===== src/rtl/ascon_pkg.sv =====
// Shared definitions for the Ascon plaintext packer: rate constants, the
// padded-length derivation and the packer FSM states.
package ascon_pkg;

  localparam int unsigned ASCON_RATE_BYTES = 8;
  localparam logic [7:0]  PAD_BYTE         = 8'h80;

  // Padding always adds at least one byte, so an aligned payload gets a full block.
  function automatic int unsigned pt_bytes_f(input int unsigned data_bytes);
    return ASCON_RATE_BYTES * ((data_bytes + ASCON_RATE_BYTES) / ASCON_RATE_BYTES);
  endfunction

  typedef enum logic [1:0] {
    COLLECT  = 2'd0,
    PAD      = 2'd1,
    START    = 2'd2,
    WAIT_END = 2'd3
  } packer_state_t;

endpackage


===== src/rtl/ascon_plaintext_packer_if.sv =====
// Byte-stream input and cipher-side frame/handshake bus of the plaintext packer.
interface ascon_plaintext_packer_if #(
  parameter int unsigned PT_BYTES = 184
);

  logic [7:0]            byte_i;
  logic                  byte_valid_i;
  logic                  byte_ready_o;
  logic                  end_ascon_i;
  logic [8*PT_BYTES-1:0] plain_text_o;
  logic                  start_o;
  logic                  busy_o;

  modport master (
    output byte_i, byte_valid_i, end_ascon_i,
    input  byte_ready_o, plain_text_o, start_o, busy_o
  );

  modport slave (
    input  byte_i, byte_valid_i, end_ascon_i,
    output byte_ready_o, plain_text_o, start_o, busy_o
  );

endinterface


===== src/rtl/ascon_plaintext_packer.sv =====
// Packs a payload byte stream into one padded Ascon plaintext frame, pulses
// start to the cipher core and holds the frame until completion is reported.
module ascon_plaintext_packer
  import ascon_pkg::*;
#(
  parameter int unsigned DATA_BYTES = 181,
  parameter int unsigned PT_BYTES   = pt_bytes_f(DATA_BYTES)
) (
  input logic                     clock_i,
  input logic                     reset_i,
  ascon_plaintext_packer_if.slave pk
);

  localparam int unsigned CW = $clog2(PT_BYTES + 1);
  localparam logic [CW-1:0] LAST_DATA_CNT = CW'(DATA_BYTES - 1);
  localparam logic [CW-1:0] DATA_CNT      = CW'(DATA_BYTES);
  localparam logic [CW-1:0] LAST_PT_CNT   = CW'(PT_BYTES - 1);

  packer_state_t         state_q, state_d;
  logic [CW-1:0]         cnt_q, cnt_d;
  logic [8*PT_BYTES-1:0] frame_q, frame_d;
  logic                  shift_en;
  logic [7:0]            shift_byte;

  always_comb begin
    state_d    = state_q;
    cnt_d      = cnt_q;
    frame_d    = frame_q;
    shift_en   = 1'b0;
    shift_byte = '0;
    case (state_q)
      COLLECT: begin
        if (pk.byte_valid_i) begin
          shift_en   = 1'b1;
          shift_byte = pk.byte_i;
          cnt_d      = cnt_q + CW'(1);
          if (cnt_q == LAST_DATA_CNT) state_d = PAD;
        end
      end
      PAD: begin
        // The count still equals DATA_BYTES only on the first padding cycle.
        shift_en   = 1'b1;
        shift_byte = (cnt_q == DATA_CNT) ? PAD_BYTE : 8'h00;
        cnt_d      = cnt_q + CW'(1);
        if (cnt_q == LAST_PT_CNT) state_d = START;
      end
      START: state_d = WAIT_END;
      WAIT_END: begin
        if (pk.end_ascon_i) begin
          cnt_d   = '0;
          state_d = COLLECT;
        end
      end
      default: state_d = COLLECT;
    endcase
    if (shift_en) frame_d = {frame_q[8*PT_BYTES-9:0], shift_byte};
  end

  always_ff @(posedge clock_i) begin
    if (reset_i) begin
      state_q <= COLLECT;
      cnt_q   <= '0;
      frame_q <= '0;
    end else begin
      state_q <= state_d;
      cnt_q   <= cnt_d;
      frame_q <= frame_d;
    end
  end

  // Handshake outputs are suppressed while reset is asserted.
  assign pk.byte_ready_o = (state_q == COLLECT) && !reset_i;
  assign pk.start_o      = (state_q == START) && !reset_i;
  assign pk.busy_o       = (state_q != COLLECT) && !reset_i;
  assign pk.plain_text_o = frame_q;

endmodule


===== src/flat_wrapper.sv =====
// flat-port wrapper written by rule: the top's interface ports become plain ports
module ascon_plaintext_packer_flat import ascon_pkg::*;
#(
  parameter int unsigned DATA_BYTES = 181,
  parameter int unsigned PT_BYTES   = pt_bytes_f(DATA_BYTES)
)
  (clock_i, reset_i, pk_byte_i, pk_byte_valid_i, pk_end_ascon_i, pk_byte_ready_o, pk_plain_text_o, pk_start_o, pk_busy_o);
  ascon_plaintext_packer_if #(.PT_BYTES(PT_BYTES)) pk_i ();
  input logic clock_i;
  input logic reset_i;
  input wire logic [$bits(pk_i.byte_i)-1:0] pk_byte_i;
  input wire logic [$bits(pk_i.byte_valid_i)-1:0] pk_byte_valid_i;
  input wire logic [$bits(pk_i.end_ascon_i)-1:0] pk_end_ascon_i;
  output wire logic [$bits(pk_i.byte_ready_o)-1:0] pk_byte_ready_o;
  output wire logic [$bits(pk_i.plain_text_o)-1:0] pk_plain_text_o;
  output wire logic [$bits(pk_i.start_o)-1:0] pk_start_o;
  output wire logic [$bits(pk_i.busy_o)-1:0] pk_busy_o;
  assign pk_i.byte_i = pk_byte_i;
  assign pk_i.byte_valid_i = pk_byte_valid_i;
  assign pk_i.end_ascon_i = pk_end_ascon_i;
  assign pk_byte_ready_o = pk_i.byte_ready_o;
  assign pk_plain_text_o = pk_i.plain_text_o;
  assign pk_start_o = pk_i.start_o;
  assign pk_busy_o = pk_i.busy_o;
  ascon_plaintext_packer #(.DATA_BYTES(DATA_BYTES), .PT_BYTES(PT_BYTES)) u_core (.clock_i(clock_i), .reset_i(reset_i), .pk(pk_i));
endmodule

===== config.mk =====
export PLATFORM = ihp-sg13g2
export DESIGN_NAME = ascon_plaintext_packer_flat
export DESIGN_NICKNAME = d
export VERILOG_FILES = /design/src/rtl/ascon_pkg.sv /design/src/rtl/ascon_plaintext_packer_if.sv /design/src/rtl/ascon_plaintext_packer.sv /design/src/flat_wrapper.sv
export SDC_FILE = /design/constraint.sdc
export NUM_CORES = 2
export LEC_CHECK = 0
export BUFFER_PORTS_ARGS = -buffer_cell sg13g2_buf_1
export CAP_MARGIN = 0
export CORE_MARGIN = 20
export CORE_UTILIZATION = 51
export CTS_BUF_LIST = sg13g2_buf_16
export CTS_CLUSTER_DIAMETER = 30
export DETAILED_ROUTE_END_ITERATION = 10
export PLACE_DENSITY = 0.79
export RECOVER_POWER = 100
export SYNTH_ARGS = -nofsm -noshare
export SYNTH_HDL_FRONTEND = slang
export SYNTH_SLANG_ARGS = --single-unit

===== constraint.sdc =====
create_clock -name clock_i -period 1.27 [get_ports clock_i]
set_input_delay 0.381 -clock clock_i [delete_from_list [all_inputs] [get_ports clock_i]]
set_output_delay 0.381 -clock clock_i [all_outputs]
set_load 0.005 [all_outputs]

==> flow_summary.ini <==
[status]
outcome = finished with violations
failed_checks = max-fanout violations, negative setup slack

[yosys]
synth.yosys.warnings = 1
ys_dominant_reg_cell = sg13g2_dfrbpq_1
yosys-mux-area-fraction_pct = 0.04075
yosys.cell_types.count = 29
yosysMostFrequentCell = sg13g2_nand2_1
synth.cell_area_um2 = 133600
post-synth-top-area-cell = sg13g2_dfrbpq_1
flop_and_latch_count_out_of_synthesis = 1482
synth_xor_xnor_area_share_pct = 0
post_synth_most_frequent_cells = sg13g2_nand2_1 (1559), sg13g2_dfrbpq_1 (1482), sg13g2_a21oi_2 (1381), sg13g2_nand2_2 (1381), sg13g2_buf_8 (170)
syn_area_per_cell_um2 = 20.53
basic_gate_share_of_the_synthesized_area_counting_and_or_nand_and_nor_cells_pct = 20.04
synthTopCellsByArea = sg13g2_dfrbpq_1 (54%), sg13g2_a21oi_2 (15%), sg13g2_nand2_2 (11%)
fraction_of_the_yosys_area_taken_by_sequential_cells_pct = 54.35
synth_compound_gate_area_share_pct = 15.83
synth_cells = 6505
dominant_combinational_cell_family_by_area_after_synthesis = simple AND/OR/NAND/NOR gates
synth.top_cell.area_share_pct = 54.35

[clock_network]
cts-root-to-sink-buffers = 4
numClockSinks = 1482
htree_levels = 6
root_buffer = sg13g2_buf_16
clkTransAtPathRegs_ns = 0.02
worstSkewPairLatency_ns = 0.48
cts_tree = done
cts_hold_buffers = 0
numCtsBuffers = 488

[routing]
wl_mm = 637.9
drc = 0
detailedRoute.firstIterationViolations = 13780
drtPass1Iterations = 5
final_antenna_net_count = 0
drt-vias-per-instance = 7.288
detailroute.via_count = 86450
drt-wirelength-per-cell_um = 53.77

[final_layout]
design.final.nets = 11540
area_delta_synth_final_pct = 60.08
finish.cell_count_without_fillers = 11860
postLayoutCellArea_um2 = 213800
drive_above_1_share_pct = 58.30

[sta]
fanout_violations = 1
timing.max_slew.rel_slack_pct = 85.06
drv_slew = 0
clock_skew_ns = 0.02132
layout_setup_ws_ns = -0.3204
timing_hold_violations_final = 0
finalSetupViolCount = 1479
fmax_ghz = 0.6288
finalCritPeriodShare_pct = 125.2
final.min_clock_period_ns = 1.590
rsz0062_at_grt = yes
timing_worst_slew_pin_value_ns = 0.3746

[die]
taps = 0
start_util_pct = 51.59
chipWidth_um = 551.8
top_level_ports = 1487
floorplan.core_area_um2 = 258900
die_area_um2 = 304400
std_cell_rows = 134
die_height_um = 551.8

[power]
vdd_drop_max_mv = 39.44
power.internal_mw = 128.9
power.static_leakage_nw = 6028
seqPwrFrac_pct = 39.5
switching_power_mw = 31.77
comb_power_share_pct = 4.1
p_sw_share_pct = 19.77
power_frac_clock_pct = 56.4
power-per-cell-area_nw_per_um2 = 751.3

[job]
drv.max_cap_violation_count = 0

[global_route]
grt_first_pass_wirelength_mm = 740.8
grt_start_max_net_pins = 17
grt.total_usage_pct = 22.03
grt_antenna_before_repair = 0
grt_pass1_vias = 74320
grt.overflow.total = 0

[place]
post-place-ws_ns = -0.6183
gp_congestion = 0.6582
placement.cell_area_um2 = 156300
placed_cells = 9928
place.port_buffers = 1486
detailedPlacementHpwl_mm = 288.0

[setup_path]
arrival_ns = 1.91
critical_path.endpoint_type = flip-flop
worst_ep_required_time_ns = 1.59
worstPathMaxFanout = 8
worst-setup-path-type = flip-flop to flip-flop
worst_setup_path_start_kind = flip-flop

[hold_path]
worst_hold_path_type = input pin to flip-flop
## cell usage in the layout (no fill, tap or decap), drive strengths merged, types with 10 or more instances in the layout
master and count:
o21ai 11, nor2b 11, inv 295, dfrbpq 1482, tiehi 1482, nand2 2940, a21oi 1475, a22oi 10
nor2 11, buf 4116
## flip-flops by register name, indices dropped and copies added (netlist names)
name                    flops
u_core.cnt_q                8
u_core.pk.plain_text_o   1472
u_core.state_q              2
## routing by layer
layer	global-route usage [%]	up-vias	wire length, um
Metal5	1.121	-	15240
Metal3	31.41	12020	240100
Metal1	-	31260	-
Metal4	5.781	1056	124500
Metal2	52.23	42120	258000
## critical path: stages, from the launching register on
cell             delay (ns)
sg13g2_dfrbpq_2        0.20
sg13g2_buf_2           0.09
sg13g2_buf_8           0.08
sg13g2_buf_1           0.08
sg13g2_or2_1           0.14
sg13g2_nand2_2         0.07
sg13g2_buf_2           0.10
sg13g2_buf_8           0.09
sg13g2_buf_16          0.09
sg13g2_buf_16          0.09
sg13g2_buf_16          0.08
sg13g2_buf_2           0.11
sg13g2_nand2_2         0.10
sg13g2_a21oi_2         0.12
## timing repair
action | 4_1_cts | 5_1_grt
setup buffers | 994 | 122
setup endpoints to repair | 2279 | 2728
pin swaps | 7 | 193
gates resized for setup | 3413 | 633
## worst paths after layout
| path | start | endpoint | slack (ns) | cells past startpoint |
|---|---|---|---|---|
| worst min register to register | u_core.pk.plain_text_o[1464]$_SDFFE_PP0P_ | u_core.pk.plain_text_o[1464]$_SDFFE_PP0P_ | 0.31 | 2 |
| worst min-delay path | pk_byte_i[3] | u_core.pk.plain_text_o[3]$_SDFFE_PP0P_ | 0.25 | 4 |
| worst max-delay path | u_core.state_q[0]$_SDFFE_PP0P_ | u_core.pk.plain_text_o[1231]$_SDFFE_PP0P_ | -0.32 | 13 |
| worst max register to register | u_core.state_q[0]$_SDFFE_PP0P_ | u_core.pk.plain_text_o[1231]$_SDFFE_PP0P_ | -0.32 | 13 |
## per-stage QoR
stage               hold WS [ns]  power, mW  TNS, ns  utilization, %
floorplan                 0.2819      67.35        0               -
global placement          0.2856      67.85  -354.18           60.30
detailed placement        0.2951      67.92  -387.86           60.35
CTS                      0.07636      153.7   -9.750           79.65
global route              0.1159      161.6  -445.53           82.57
finish                    0.2475      160.6  -252.85           82.58
## cell families after synthesis
| group | after synthesis |
|---|---|
| other | 1 |
| and+or+nand+nor | 2985 |
| muxes | 3 |
| DFF | 1482 |
| buffers and inverters | 535 |
| AOI/OAI and AO/OA | 1499 |
## power by group through the flow
| stage | Sequential, mW | Combinational (mW) | Clock [mW] |
|---|---|---|---|
| 6_report | 63.5 | 6.56 | 90.6 |
| 5_1_grt | 63.5 | 6.66 | 91.4 |
| 4_1_cts | 63.6 | 4.38 | 85.8 |
| 3_5_place_dp | 63.8 | 4.10 | 0 |
| 3_3_place_gp | 63.8 | 4.03 | 0 |
| 2_1_floorplan | 63.8 | 3.54 | 0 |
## layout make-up
cell class	instances	area, um2
clock inverters	289	2261
multi-input cells	4487	48570
tie cells	1482	10760
clock buffers	538	24400
diodes	1	5.443
flip-flops and latches	1482	74860
inverters	6	63.50
fillers	5972	45120
repair buffers	3578	52900
Power figures use the tool's default switching activity.
